`src/rtl/meter_pkg.sv`:
```
`default_nettype none
// +--------------------------------------------------------------------------+
// | meter_pkg                                                                |
// | Shared definitions for the period meter: FSM state encoding and the      |
// | default field width / timeout values.                                    |
// | Revision: 1.0 - initial release                                          |
// +--------------------------------------------------------------------------+
package meter_pkg;

    localparam int unsigned DEFAULT_WIDTH   = 32;
    localparam int unsigned DEFAULT_TIMEOUT = 100000000;
    localparam int unsigned STATE_W         = 2;

    // IDLE waits for the first rising edge; the two measuring states track
    // the current level of the synchronized signal while counting.
    typedef enum logic [STATE_W-1:0] {
        ST_IDLE         = 2'd0,
        ST_MEASURE_HIGH = 2'd1,
        ST_MEASURE_LOW  = 2'd2
    } meter_state_e;

endpackage
`default_nettype wire

```
`src/rtl/sync_edge.sv`:
```
`default_nettype none
// +--------------------------------------------------------------------------+
// | sync_edge                                                                |
// | Two-flop synchronizer followed by an edge register. Emits one-cycle      |
// | rise/fall pulses for an asynchronous input.                              |
// | Ports: clk_in  - sampling clock                                          |
// |        rst_n   - asynchronous active-low reset (flops cleared to 0)      |
// |        d       - asynchronous input                                      |
// |        rise    - one-cycle pulse on a 0->1 transition of d               |
// |        fall    - one-cycle pulse on a 1->0 transition of d               |
// | Revision: 1.0 - initial release                                          |
// +--------------------------------------------------------------------------+
module sync_edge (
    input  logic clk_in,
    input  logic rst_n,
    input  logic d,
    output logic rise,
    output logic fall
);

    logic r_sync1;
    logic r_sync2;
    logic r_prev;

    always_ff @(posedge clk_in or negedge rst_n) begin
        if (!rst_n) begin
            r_sync1 <= 1'b0;
            r_sync2 <= 1'b0;
            r_prev  <= 1'b0;
        end else begin
            r_sync1 <= d;
            r_sync2 <= r_sync1;
            r_prev  <= r_sync2;
        end
    end

    // Pulses are valid during the cycle that follows the second synchronizer
    // stage updating, so the consumer acts on them at the third clock edge
    // after the input transition.
    assign rise = r_sync2 & ~r_prev;
    assign fall = ~r_sync2 & r_prev;

endmodule
`default_nettype wire

```
`src/rtl/period_meter.sv`:
```
`default_nettype none
// +--------------------------------------------------------------------------+
// | period_meter                                                             |
// | Measures the period and high time of an asynchronous signal in clk_in    |
// | cycles, presenting each result through a valid/ready handshake.          |
// | Parameters: WIDTH   - width of count and result fields                   |
// |             TIMEOUT - max cycles between edges before aborting           |
// |                       (must be below 2**WIDTH)                           |
// | Ports: clk_in       - system clock                                       |
// |        rst_n        - asynchronous active-low reset                      |
// |        sig_in       - measured signal, asynchronous to clk_in            |
// |        period_out   - cycles between two consecutive rising edges        |
// |        high_out     - cycles sig_in was high within that period          |
// |        result_valid - period_out/high_out hold an unconsumed result      |
// |        result_ready - consumer accepts the result                        |
// |        overrun      - a result was overwritten before acceptance         |
// |        timeout      - no required edge arrived within TIMEOUT cycles     |
// | Revision: 1.0 - initial release                                          |
// +--------------------------------------------------------------------------+
module period_meter
    import meter_pkg::*;
#(
    parameter int unsigned WIDTH   = DEFAULT_WIDTH,
    parameter int unsigned TIMEOUT = DEFAULT_TIMEOUT
) (
    input  logic             clk_in,
    input  logic             rst_n,
    input  logic             sig_in,
    output logic [WIDTH-1:0] period_out,
    output logic [WIDTH-1:0] high_out,
    output logic             result_valid,
    input  logic             result_ready,
    output logic             overrun,
    output logic             timeout
);

    localparam logic [WIDTH-1:0] C_TIMEOUT = WIDTH'(TIMEOUT);
    localparam logic [WIDTH-1:0] C_ONE     = WIDTH'(1);

    // ------------------------------------------------------------------
    // Synchronizer / edge detector
    // ------------------------------------------------------------------
    logic w_rise;
    logic w_fall;

    sync_edge u_sync_edge (
        .clk_in (clk_in),
        .rst_n  (rst_n),
        .d      (sig_in),
        .rise   (w_rise),
        .fall   (w_fall)
    );

    // ------------------------------------------------------------------
    // FSM
    // ------------------------------------------------------------------
    meter_state_e     r_state;
    meter_state_e     w_state_next;
    logic [WIDTH-1:0] r_count;
    logic [WIDTH-1:0] r_high_cnt;
    logic             w_at_limit;
    logic             w_start;
    logic             w_latch_high;
    logic             w_new_result;
    logic             w_timeout_evt;

    assign w_at_limit = (r_count == C_TIMEOUT);

    // State register
    always_ff @(posedge clk_in or negedge rst_n) begin
        if (!rst_n) begin
            r_state <= ST_IDLE;
        end else begin
            r_state <= w_state_next;
        end
    end

    // Next-state logic. The expected edge takes priority over the limit so
    // that a period of exactly TIMEOUT cycles still yields a result.
    always_comb begin
        w_state_next = r_state;
        case (r_state)
            ST_IDLE: begin
                if (w_rise) begin
                    w_state_next = ST_MEASURE_HIGH;
                end
            end
            ST_MEASURE_HIGH: begin
                if (w_fall) begin
                    w_state_next = ST_MEASURE_LOW;
                end else if (w_at_limit) begin
                    w_state_next = ST_IDLE;
                end
            end
            ST_MEASURE_LOW: begin
                if (w_rise) begin
                    w_state_next = ST_MEASURE_HIGH;
                end else if (w_at_limit) begin
                    w_state_next = ST_IDLE;
                end
            end
            default: begin
                w_state_next = ST_IDLE;
            end
        endcase
    end

    // Output / control decode
    always_comb begin
        w_start       = 1'b0;
        w_latch_high  = 1'b0;
        w_new_result  = 1'b0;
        w_timeout_evt = 1'b0;
        case (r_state)
            ST_IDLE: begin
                w_start = w_rise;
            end
            ST_MEASURE_HIGH: begin
                w_latch_high  = w_fall;
                w_timeout_evt = ~w_fall & w_at_limit;
            end
            ST_MEASURE_LOW: begin
                // A rise closes the current period and opens the next one
                // in the same cycle, so there is no dead cycle.
                w_new_result  = w_rise;
                w_start       = w_rise;
                w_timeout_evt = ~w_rise & w_at_limit;
            end
            default: begin
                w_start = 1'b0;
            end
        endcase
    end

    // ------------------------------------------------------------------
    // Counters
    // ------------------------------------------------------------------
    always_ff @(posedge clk_in or negedge rst_n) begin
        if (!rst_n) begin
            r_count <= '0;
        end else if (w_start) begin
            r_count <= C_ONE;
        end else if (w_timeout_evt) begin
            r_count <= '0;
        end else if ((r_state != ST_IDLE) && !w_at_limit) begin
            // Saturates at the limit; the count never wraps.
            r_count <= r_count + C_ONE;
        end
    end

    always_ff @(posedge clk_in or negedge rst_n) begin
        if (!rst_n) begin
            r_high_cnt <= '0;
        end else if (w_latch_high) begin
            r_high_cnt <= r_count;
        end
    end

    // ------------------------------------------------------------------
    // Result registers and handshake
    // ------------------------------------------------------------------
    logic [WIDTH-1:0] r_period;
    logic [WIDTH-1:0] r_high;
    logic             r_valid;
    logic             r_overrun;
    logic             r_timeout;
    logic             w_accept;

    assign w_accept = r_valid & result_ready;

    always_ff @(posedge clk_in or negedge rst_n) begin
        if (!rst_n) begin
            r_period  <= '0;
            r_high    <= '0;
            r_valid   <= 1'b0;
            r_overrun <= 1'b0;
        end else if (w_new_result) begin
            r_period <= r_count;
            r_high   <= r_high_cnt;
            r_valid  <= 1'b1;
            // A result coinciding with a handshake replaces the accepted
            // one cleanly; only an unaccepted one counts as an overrun.
            if (r_valid && !result_ready) begin
                r_overrun <= 1'b1;
            end
        end else if (w_accept) begin
            r_valid   <= 1'b0;
            r_overrun <= 1'b0;
        end
    end

    // Timeout stays set until the next result is loaded; the result
    // registers are deliberately untouched by a timeout.
    always_ff @(posedge clk_in or negedge rst_n) begin
        if (!rst_n) begin
            r_timeout <= 1'b0;
        end else if (w_timeout_evt) begin
            r_timeout <= 1'b1;
        end else if (w_new_result) begin
            r_timeout <= 1'b0;
        end
    end

    assign period_out   = r_period;
    assign high_out     = r_high;
    assign result_valid = r_valid;
    assign overrun      = r_overrun;
    assign timeout      = r_timeout;

endmodule
`default_nettype wire

```
`config.mk`:
```
export PLATFORM = ihp-sg13g2
export DESIGN_NAME = period_meter
export DESIGN_NICKNAME = d
export VERILOG_FILES = /design/src/rtl/meter_pkg.sv /design/src/rtl/sync_edge.sv /design/src/rtl/period_meter.sv
export SDC_FILE = /design/constraint.sdc
export NUM_CORES = 1
export LEC_CHECK = 0
export BUFFER_PORTS_ARGS = -buffer_cell sg13g2_buf_2
export CAP_MARGIN = 20
export CORE_MARGIN = 20
export CORE_UTILIZATION = 45
export CTS_CLUSTER_SIZE = 7
export DETAILED_ROUTE_END_ITERATION = 10
export PLACE_DENSITY = 0.76
export SYNTH_ARGS = -nofsm -noshare
export SYNTH_HDL_FRONTEND = slang
export SYNTH_HIERARCHICAL = 1
export SYNTH_SLANG_ARGS = --single-unit
```
`constraint.sdc`:
```
create_clock -name clk_in -period 1.6 [get_ports clk_in]
set_input_delay 0.24 -clock clk_in [delete_from_list [all_inputs] [get_ports clk_in]]
set_output_delay 0.24 -clock clk_in [all_outputs]
set_load 0.03 [all_outputs]
```
-- Yosys cells after proc, flatten, opt, wreduce, memory -nomap -nowiden
Index checks and enable logic that the tools add are counted.
- add/subtract/negate cells: 1
- equal/unequal tests: 5
- mux-type cells: 18
- bitwise logic cells: 9
- reduce and logical (&&, ||, !) cells: 11
- operators with widths (operator ; count):
    2-to-1 mux 32 bit ; 3
    adder 32 x 1 -> 32 bit (second input constant) ; 1
    equality test 32 x 27 -> 1 bit (second input constant) ; 1
    2-to-1 mux 1 bit ; 9
    2-to-1 mux 2 bit ; 4
    case mux 2 bit (3 select lines) ; 1
    nonzero test 2 bit ; 3
    bitwise AND 1 bit ; 5
    inequality test 2 x 1 -> 1 bit (second input constant) ; 2
    inverter 1 bit ; 4
    nonzero test 3 bit ; 1
    equality test 2 x 1 -> 1 bit (second input constant) ; 1
    equality test 2 bit (second input constant) ; 1
    logical AND 1 bit ; 2
    zero test 1 bit ; 2
    zero test 2 bit ; 1
    case mux 1 bit (2 select lines) ; 1
    AND reduction 2 bit ; 1
    OR reduction 2 bit ; 1
- bits in registers: 136
- bits of input ports: 4
- output and inout port bits: 67
- word-level logic and storage cells: 55

-- Logic depth before layout (Yosys ltp)
Gate-level depths: netlist of the first run.
- word-level depth: 7
- gate-level depth with buffers: 8
- depth with buffers taken out: 6

-- By module
Netlist of the first run, hierarchy kept.
- modules (own cells, without submodules) (module ; times used ; cells each ; area an instance (µm²) ; sequential area each (µm²)):
    period_meter ; 1 ; 490 ; 10761.1 ; 6515.5
    sync_edge ; 1 ; 5 ; 165.1 ; 147.0

-- Worst setup path before layout of the first run
Ideal clock, no wire load.
- path type: reg-to-reg
- from: register r_count[7]
- to: register r_count[31]
- library setup time: 125 ps
- arrival: 1152 ps
- data required time: 1475 ps
- setup slack: 324 ps
- cell stages (with the launch flop): 9
- path buffers: 3
- clock period less this slack: 1276 ps
- cell sequence: dfrbpq_1 > buf_8 > nand4_1 > buf_4 > nor4_2 > nand3_1 > buf_4 > or3_1 > a21oi_2
- longest elaborated chain between the ends: 5
- elaborated cells on any way between the ends: 11
- classes of those cells: add/sub: 1; eq/ne: 1; mux: 4; bitwise: 2; reduce/logical: 3
- ends and longest elaborated chain (what ; RTL line ; source):
    start, declared ; period_meter.sv:59 ; logic [WIDTH-1:0] r_count;
    start signal, assigned ; period_meter.sv:147 ; r_count <= r_count + C_ONE;
    parallel branches: the longest is 5 deep, another holds adder 32 x 1 -> 32 bit ; - ;
Parallel ways; which one is timed is not known. The select of a mux whose other input is x is not followed.
A chain may end at the register's enable or synchronous reset.

-- Final worst setup path of the first run
- from: register r_count[5]
- to: register r_count[15]
The elaborated chain is that of the path after synthesis.

==> run_results.csv, run 1 <==
group,metric,value,unit
yosys,yosysTopAreaCell,"dfrbpq_1",
routing,wl_metal2,11200,um
yosys,synth_top_cell_area_share,0.610,
final_layout,fill_cells,1169,
yosys,syn_area,10900,um^2
pwr,power.leakage,750,nW
floorplan,pin_count,71,
cts,cts_tree,"done",
pwr,power_density,750,nW/um^2
cts,cts_buffers,49,
floorplan,die_h,196,um
routing,vias,4269,
global_route,grt_pass1_wl,30600,um
sta,drv_fanout,1,
cts,clk_pin_slew,0.03,ns
floorplan,dieArea,38300,um^2
final_layout,drive_gt1_frac,0.213,
final_layout,diodes,0,
sta,clock_skew,0.00844,ns
sta,finalCritPeriodShare,0.958,
cts,cts_max_level,5,
final_layout,fin_cells,654,
global_route,grt_util_all_layers,0.0687,
global_route,grt-busiest-layer,"Metal2",
routing,wl_per_cell,30.2,um
placement,place.gp.congestion,0.498,
critical_path,arrival,1.78,ns
routing,remaining_drc_errors,0,
yosys,synth_flop_cell,"dfrbpq_1",
yosys,ys_seq_area_frac,0.610,
global_route,metal4_usage,0,
sta,hold_violations,0,
sta,slew_headroom,0.850,
final_layout,areaGrowthSynthToFinish,20.9,%
routing,vias_per_cell,6.53,
sta,worstMarginPinSlew,0.377,ns
cts,clock_path_buffers,3,
yosys,postSynthCellCount,495,
critical_path,reg2reg_slack,0.07,ns
cts,worstSkewPairLatency,0.37,ns
routing,routed-wl-metal3,8060,um
global_route,use_metal3,0.100,
critical_path,crit_fanout,8,
yosys,avgSynthCellArea,22.1,um^2
yosys,ys_ff_latch,136,
global_route,overflow,0,
yosys,yosysWarningCount,4,
critical_path,cp.required,1.85,ns
global_route,grt_pass1_vias,4335,
run_status,status,"finished with violations",
sta,tns,0,ns
routing,postRouteAntennaNets,0,
placement,dpl.hpwl,14200,um
routing,routed_wl,19800,um
floorplan,die_w,196,um
floorplan,start_util,0.465,
critical_path,end_kind,"flop",
critical_path,start_kind,"flop",
global_route,grt_max_degree,17,
routing,first_pass_iters,4,
sta,fmax,0.652,GHz
run_status,failed_checks,"fanout limit",
sta,rsz0062_at_grt,"no",
sta,slew_violations,0,
yosys,synth.area.top_cells,"dfrbpq_1, mux2_1, nand2_1",
routing,drt-initial-drc-count,202,
min_path,hold_class,"in2async",
sta,fin_crit,1.53,ns
job,cap_violations,0,
yosys,yosys-top-cells-count,"dfrbpq_1, mux2_1, nand2_1, nor2_1, o21ai_1",
global_route,grt.metal2_usage,0.185,
sta,finalHoldWorstSlack,0.118,ns
final_layout,layout.nets,652,
routing,dr_wl_metal4,492,um
pwr,ir_drop,11.0,mV
sta,final-setup-viol-count,0,
pwr,finalPower,9.91,mW
cts,clock-sinks,136,
final_layout,design_area,13200,um^2
yosys,synth_cell_type_count,33,
placement,dp_cells,590,
placement,dpl-instance-area,11600,um^2
critical_path,worstSetupPathType,"reg2reg",
floorplan,row_count,40,
placement,portBuffers,70,
cts,root_buffer,"buf_8",
floorplan,num_tap_cells,0,
yosys,synthesis.nets,499,
global_route,antenna_found_initial,0,
yosys,synth_most_common_cell,"dfrbpq_1",
floorplan,coreArea,23500,um^2
-- critical path, cell delays in order (launching register included) --
cell      delay [ns]
dfrbpq_1        0.27
nand4_1         0.29
nor4_2          0.30
nand2_1         0.18
nor4_2          0.19
mux2_1          0.20
-- metal layers --
layer,part of all wire,vias up
Metal1,-,2141
Metal2,0.56,2037
Metal3,0.41,88
Metal4,0.025,3
Metal5,0.0020,-
-- layout make-up --
cell class	instances	area (um^2)	area share
Sequential cell	136	6660	0.504
Timing Repair Buffer	147	1240	0.0939
Clock buffer	49	1500	0.114
Inverter	12	65.3	0.00494
Clock inverter	8	43.5	0.00330
Multi-Input combinational cell	302	3700	0.280
-- final timing paths --
path / from / endpoint / depth (start not counted)
worst min-delay path: rst_n / high_out[23]$_DFFE_PN0P_ / 1
worst max register to register: r_count[5]$_DFFE_PN0P_ / r_count[15]$_DFFE_PN0P_ / 5
worst max-delay path: r_count[5]$_DFFE_PN0P_ / r_count[15]$_DFFE_PN0P_ / 5
worst min register to register: u_sync_edge/r_sync1$_DFF_PN0_ / u_sync_edge/r_sync2$_DFF_PN0_ / 0
max in group asynchronous: rst_n / period_out[13]$_DFFE_PN0P_ / 3
min in group clk_in: u_sync_edge/r_sync1$_DFF_PN0_ / u_sync_edge/r_sync2$_DFF_PN0_ / 0
-- placed cells by master (no fill, tap or decap) --
cell type	n
dlygate4sd3_1	2
xnor2_1	10
xor2_1	10
buf_8	33
nand2b_1	4
nor3_1	13
or2_1	2
nor4_2	7
nand3_1	10
inv_1	20
dfrbpq_1	136
and3_1	1
nand2_2	1
buf_4	2
a21o_1	1
mux2_1	88
a21oi_1	10
buf_1	65
nand2_1	41
or4_1	2
nand4_1	14
and4_1	1
buf_2	78
a221oi_1	2
nor2_1	35
o21ai_1	22
nand3b_1	1
buf_16	16
nor4_1	11
nor2_2	1
a21oi_2	1
a22oi_1	2
nor2b_1	9
and2_1	2
or3_1	1
-- through the flow --
step / setup slack (ns) / utilization
2_1_floorplan: 0.324 / -
3_3_place_gp: 0.179 / 0.493
3_5_place_dp: 0.113 / 0.493
4_1_cts: 0.0870 / 0.560
5_1_grt: 0.00994 / 0.562
6_report: 0.0666 / 0.562
-- power breakdown --
| group | internal (mW) | switching [mW] |
|---|---|---|
| logic | 0.288 | 0.382 |
| clock network | 2.97 | 1.25 |
| registers | 4.89 | 0.131 |
-- registers in the layout, indices dropped and copies added, names as in the netlist --
register	count
r_high_cnt	32
u_sync_edge/r_prev	1
timeout	1
u_sync_edge/r_sync2	1
period_out	32
overrun	1
r_state	2
result_valid	1
high_out	32
r_count	32
u_sync_edge/r_sync1	1
-- timing repair --
| item | in CTS | in global routing |
|---|---|---|
| hold buffers | 1 | 1 |
| resized for setup | 0 | 0 |
| setup endpoints to repair | 0 | 3 |
| setup buffers | 0 | 5 |
| endpoints found under the hold margin | 1 | 2 |
-- logic make-up (layout without fill, tap and decap cells) --
logic type	Yosys count	in the layout	share of synthesized area
compound gates	38	38	0.0337
simple gates	156	156	0.132
flops	136	136	0.610
mux	88	88	0.146
xor+xnor	20	20	0.0266
buf+inv	57	216	0.0518
No activity file was read; power rests on OpenSTA's default activity.
==> inputs of run 2 (changes only) <==
CTS_BUF_LIST = sg13g2_buf_2   (was default)
==> run 2 against run 1 <==
  * The flow still finishes with violations (fanout limit)
  * Largest cell class unchanged
  * Global-route usage decreased by 0.24 points
  * Cell area decreased by 7.9%
  * Die area unchanged
  * Clock power decreased by 66%
  * Critical path depth increased by 1
  * Total power decreased by 28%
  * Count of clock-buffer cells in the layout unchanged
  * Cell count decreased by 0.15%
  * Hold slack got worse by 0.040 ns
  * Via count decreased by 1.5%
  * Non-clock buffer count decreased by 1
  * Largest power group unchanged
  * Clock skew increased by 0.015 ns
  * Critical endpoint is now r_count[25]$_DFFE_PN0P_
==> run_results.csv, run 2 (synthesis gave the netlist of run 1 again) <==
group,metric,value,unit
run_status,status,"finished with violations",
run_status,failed_checks,"fanout limit",
sta,slew_headroom,0.848,
floorplan,start_util,0.465,
critical_path,crit_buf_inv,1,
pwr,power.leakage,777,nW
floorplan,die_h,196,um
global_route,grt_pass1_vias,4368,
floorplan,pin_count,71,
global_route,grt-busiest-layer,"Metal2",
sta,clock_skew,0.0234,ns
floorplan,row_count,40,
pwr,ir_drop,6.24,mV
final_layout,layout.nets,651,
final_layout,fill_cells,1266,
cts,cts_buffers,49,
floorplan,die_w,196,um
final_layout,areaGrowthSynthToFinish,11.4,%
sta,fmax,0.684,GHz
global_route,overflow,0,
routing,wl_per_cell,29.2,um
critical_path,worstSetupPathType,"reg2reg",
cts,cts_resized,0,
placement,place.gp.congestion,0.498,
final_layout,fin_cells,653,
sta,worstMarginPinSlew,0.382,ns
job,cap_violations,0,
routing,drt-initial-drc-count,230,
critical_path,cp.required,1.90,ns
global_route,use_metal3,0.101,
routing,wl_metal2,10400,um
sta,rsz0062_at_grt,"no",
global_route,grt_util_all_layers,0.0664,
sta,finalHoldWorstSlack,0.0783,ns
critical_path,r2r-start,"r_count[5]$_DFFE_PN0P_",
sta,hold_violations,0,
floorplan,num_tap_cells,0,
critical_path,crit_chain,"nand4_1 > buf_4 > nor4_1 > nand3_1 > nor3_1 > mux2_1",
cts,cts_tree,"done",
global_route,antenna_found_initial,0,
cts,clock-sinks,136,
routing,first_pass_iters,4,
final_layout,design_area,12200,um^2
placement,dp_cells,590,
routing,vias,4206,
placement,post-place-ws,0.113,ns
cts,worstSkewPairLatency,0.42,ns
sta,timing.final.ws_setup,0.137,ns
global_route,grt_max_degree,17,
sta,final-setup-viol-count,0,
sta,fin_crit,1.46,ns
sta,tns,0,ns
routing,routed-wl-metal3,8030,um
critical_path,critPathLaunch,"r_count[5]$_DFFE_PN0P_",
sta,slew_violations,0,
sta,drv_fanout,1,
routing,remaining_drc_errors,0,
routing,routed_wl,19100,um
final_layout,drive_gt1_frac,0.214,
critical_path,start_kind,"flop",
sta,finalCritPeriodShare,0.914,
routing,vias_per_cell,6.44,
critical_path,cpLargestDelayFamily,"simple AND/OR/NAND/NOR gates",
pwr,power_density,583,nW/um^2
critical_path,arrival,1.77,ns
final_layout,diodes,0,
cts,root_buffer,"buf_2",
routing,dr_wl_metal4,607,um
placement,portBuffers,70,
critical_path,end_kind,"flop",
cts,clock_path_buffers,3,
floorplan,coreArea,23500,um^2
critical_path,crit_path_top_delay_cell,"dfrbpq_1",
min_path,hold_class,"in2async",
critical_path,crit_fanout,8,
cts,clk_pin_slew,0.06,ns
placement,dpl.hpwl,14200,um
routing,postRouteAntennaNets,0,
global_route,grt.metal2_usage,0.171,
final_layout,layout_commonest_cell,"dfrbpq_1",
critical_path,crit_path_max_incr_delay,0.28,ns
global_route,metal4_usage,0.00115,
cts,cts_max_level,5,
global_route,grt_pass1_wl,29600,um
placement,dpl-instance-area,11600,um^2
final_layout,layout_common_cells,"dfrbpq_1, buf_2, mux2_1",
floorplan,dieArea,38300,um^2
-- run 2: area by class of cell --
| type | instances | area (um^2) | area share |
|---|---|---|---|
| multi-input cells | 302 | 3700 | 0.304 |
| repair buffers | 146 | 1260 | 0.103 |
| clock buffers | 49 | 445 | 0.0365 |
| flip-flops and latches | 136 | 6660 | 0.547 |
| inverters | 12 | 65.3 | 0.00537 |
| clock inverters | 8 | 43.5 | 0.00358 |
-- run 2: metal layers --
| metal | vias up | part of all wire |
|---|---|---|
| Metal4 | 2 | 0.032 |
| Metal1 | 2122 | - |
| Metal3 | 98 | 0.42 |
| Metal5 | - | 0.0014 |
| Metal2 | 1984 | 0.55 |
-- run 2: where the power goes --
| group | switching, mW | internal (mW) |
|---|---|---|
| Sequential | 0.127 | 4.86 |
| Clock | 0.836 | 0.616 |
| Combinational | 0.374 | 0.288 |
-- run 2: worst paths after layout --
| kind | slack (ns) | depth (start not counted) | end |
|---|---|---|---|
| min in group clk_in | 0.19 | 0 | u_sync_edge/r_sync2$_DFF_PN0_ |
| min reg2reg | 0.19 | 0 | u_sync_edge/r_sync2$_DFF_PN0_ |
| min | 0.08 | 1 | high_out[23]$_DFFE_PN0P_ |
| max reg2reg | 0.14 | 6 | r_count[25]$_DFFE_PN0P_ |
| max in group asynchronous | 1.00 | 3 | r_count[14]$_DFFE_PN0P_ |
| max | 0.14 | 6 | r_count[25]$_DFFE_PN0P_ |
-- run 2: timing repair --
action,4_1_cts,5_1_grt
setup endpoints to repair,0,6
setup buffers,0,4
endpoints found under the hold margin,3,0
hold buffers,2,0
-- run 2: metrics by stage --
stage	power, mW	utilization
floorplan	5.54	-
global placement	5.71	0.493
detailed placement	5.73	0.493
CTS	7.12	0.515
global route	7.35	0.518
finish	7.10	0.518
==> inputs of run 3 (changes only) <==
==> constraint.sdc (replaced) <==
create_clock -name clk_in -period 1.6 [get_ports clk_in]
set_input_delay 0.32 -clock clk_in [delete_from_list [all_inputs] [get_ports clk_in]]
set_output_delay 0.32 -clock clk_in [all_outputs]
set_load 0.03 [all_outputs]
==> run 3 against run 2 <==
  * The run still ends with fanout limit unresolved
  * Register-to-register slack lost 0.06 ns
  * Cell area shrank 0.16%
  * Total power is essentially flat
  * Hold slack lost 0.018 ns
  * Global-route usage shrank 0.068 points
  * Count of clock-buffer cells in the layout is the same
  * Sequential share of layout area grew 0.090 points
  * Wire length shrank 0.60%
  * Flip-flop and latch count is the same
  * Core utilization shrank 0.085 points
  * Critical path type unchanged
==> run_results.csv, run 3 (synthesis gave the netlist of run 1 again) <==
group,metric,value,unit
cts,clk_pin_slew,0.06,ns
final_layout,layout_common_cells,"dfrbpq_1, buf_2, mux2_1",
sta,slew_headroom,0.841,
sta,drv_fanout,1,
routing,wl_per_cell,29.3,um
pwr,power_density,584,nW/um^2
routing,routed_wl,18900,um
final_layout,layout.nets,645,
floorplan,start_util,0.465,
sta,finalCritPeriodShare,0.950,
final_layout,fill_cells,1294,
routing,wl_metal2,10400,um
run_status,failed_checks,"fanout limit",
critical_path,start_kind,"flop",
final_layout,drive_gt1_frac,0.223,
critical_path,cp.required,1.92,ns
placement,portBuffers,70,
sta,final-setup-viol-count,0,
critical_path,r2r-start,"r_count[3]$_DFFE_PN0P_",
final_layout,layout_commonest_cell,"dfrbpq_1",
cts,cts_tree,"done",
critical_path,crit_fanout,7,
critical_path,timing.rr.end,"r_count[25]$_DFFE_PN0P_",
floorplan,die_h,196,um
run_status,status,"finished with violations",
final_layout,diodes,0,
global_route,grt_pass1_vias,4357,
critical_path,critPathLaunch,"r_count[3]$_DFFE_PN0P_",
routing,remaining_drc_errors,0,
cts,cts_buffers,49,
cts,clock-sinks,136,
global_route,grt_pass1_wl,29500,um
floorplan,die_w,196,um
cts,worstSkewPairLatency,0.43,ns
floorplan,num_tap_cells,0,
routing,vias,4137,
sta,slew_violations,0,
routing,drt-initial-drc-count,242,
routing,vias_per_cell,6.39,
routing,first_pass_iters,4,
cts,cts_max_level,5,
routing,routed-wl-metal3,7970,um
sta,hold_violations,0,
floorplan,dieArea,38300,um^2
cts,clock_path_buffers,3,
sta,worstMarginPinSlew,0.399,ns
final_layout,areaGrowthSynthToFinish,11.2,%
global_route,antenna_found_initial,0,
placement,dpl.hpwl,14300,um
sta,fin_crit,1.52,ns
min_path,hold_class,"in2reg",
global_route,grt_max_degree,17,
routing,dr_wl_metal4,520,um
cts,cts_resized,0,
critical_path,crit_path_end,"r_count[25]$_DFFE_PN0P_",
pwr,finalPower,7.09,mW
floorplan,pin_count,71,
floorplan,coreArea,23500,um^2
placement,place.gp.congestion,0.506,
critical_path,arrival,1.84,ns
floorplan,row_count,40,
critical_path,worstSetupPathType,"reg2reg",
routing,postRouteAntennaNets,0,
sta,tns,0,ns
final_layout,post-route-util,0.517,
global_route,grt_util_all_layers,0.0657,
sta,rsz0062_at_grt,"no",
pwr,power.leakage,772,nW
global_route,overflow,0,
critical_path,end_kind,"flop",
critical_path,reg2reg_slack,0.08,ns
sta,clock_skew,0.0214,ns
cts,root_buffer,"buf_2",
sta,fmax,0.658,GHz
critical_path,r2r_cells,5,
pwr,ir_drop,4.98,mV
job,cap_violations,0,
## run 3: cell count changes in the layout (fill, tap and decap cells not counted), sizes merged
cell,before,now
dlygate4sd3,2,1
buf,193,188
## run 3: critical path, cell delays in order (launching register included)
cell	delay, ns
dfrbpq_1	0.28
nand3_1	0.26
nor4_1	0.29
nand3_1	0.24
nor3_1	0.17
mux2_1	0.19
## run 3: metrics by stage
step / area (um^2) / instances / hold WS (ns) / setup slack (ns)
finish: 12100 / 647 / 0.0601 / 0.0799
global route: 12100 / 647 / 0.00528 / 0.0143
global placement: 11600 / 588 / 0.186 / 0.123
CTS: 12100 / 646 / 0.0424 / 0.0726
detailed placement: 11600 / 588 / 0.184 / 0.0866
floorplan: 10900 / 495 / 0.184 / 0.324
## run 3: layout make-up
class,count,area (um^2),area share
sequential,136,6660,0.548
clock buffer,49,445,0.0366
inverter,12,65.3,0.00538
clock inverter,8,43.5,0.00358
multi-input combinational,302,3700,0.304
timing repair buffer,140,1240,0.102
## run 3: worst min-delay path by stage
stage / start / endpoint / depth (start not counted)
after floorplan: u_sync_edge/r_sync1$_DFF_PN0_ / u_sync_edge/r_sync2$_DFF_PN0_ / 0
after global placement: u_sync_edge/r_sync1$_DFF_PN0_ / u_sync_edge/r_sync2$_DFF_PN0_ / 0
after detailed placement: u_sync_edge/r_sync1$_DFF_PN0_ / u_sync_edge/r_sync2$_DFF_PN0_ / 0
after CTS: result_ready / overrun$_DFFE_PN0P_ / 2
after global routing: result_ready / result_valid$_DFFE_PN0P_ / 2
final: result_ready / overrun$_DFFE_PN0P_ / 2
## run 3: where the power goes
group	total [mW]	switching, mW	internal, mW
logic	0.673	0.382	0.291
registers	4.99	0.133	4.86
clock network	1.43	0.815	0.615
total	7.09	1.33	5.76
## run 3: what timing repair did
| item | in CTS | in global routing |
|---|---|---|
| endpoints found under the setup margin | 0 | 5 |
| hold endpoints to repair | 1 | 0 |
| hold buffers | 1 | 0 |
| setup buffers | 0 | 1 |
## run 3: routing by layer
metal   vias to the layer above  GRT usage  share of wire
Metal1                     2111          -              -
Metal2                     1922      0.171           0.55
Metal3                      102     0.0996           0.42
Metal4                        2   0.000575          0.027
Metal5                        -          0        0.00037
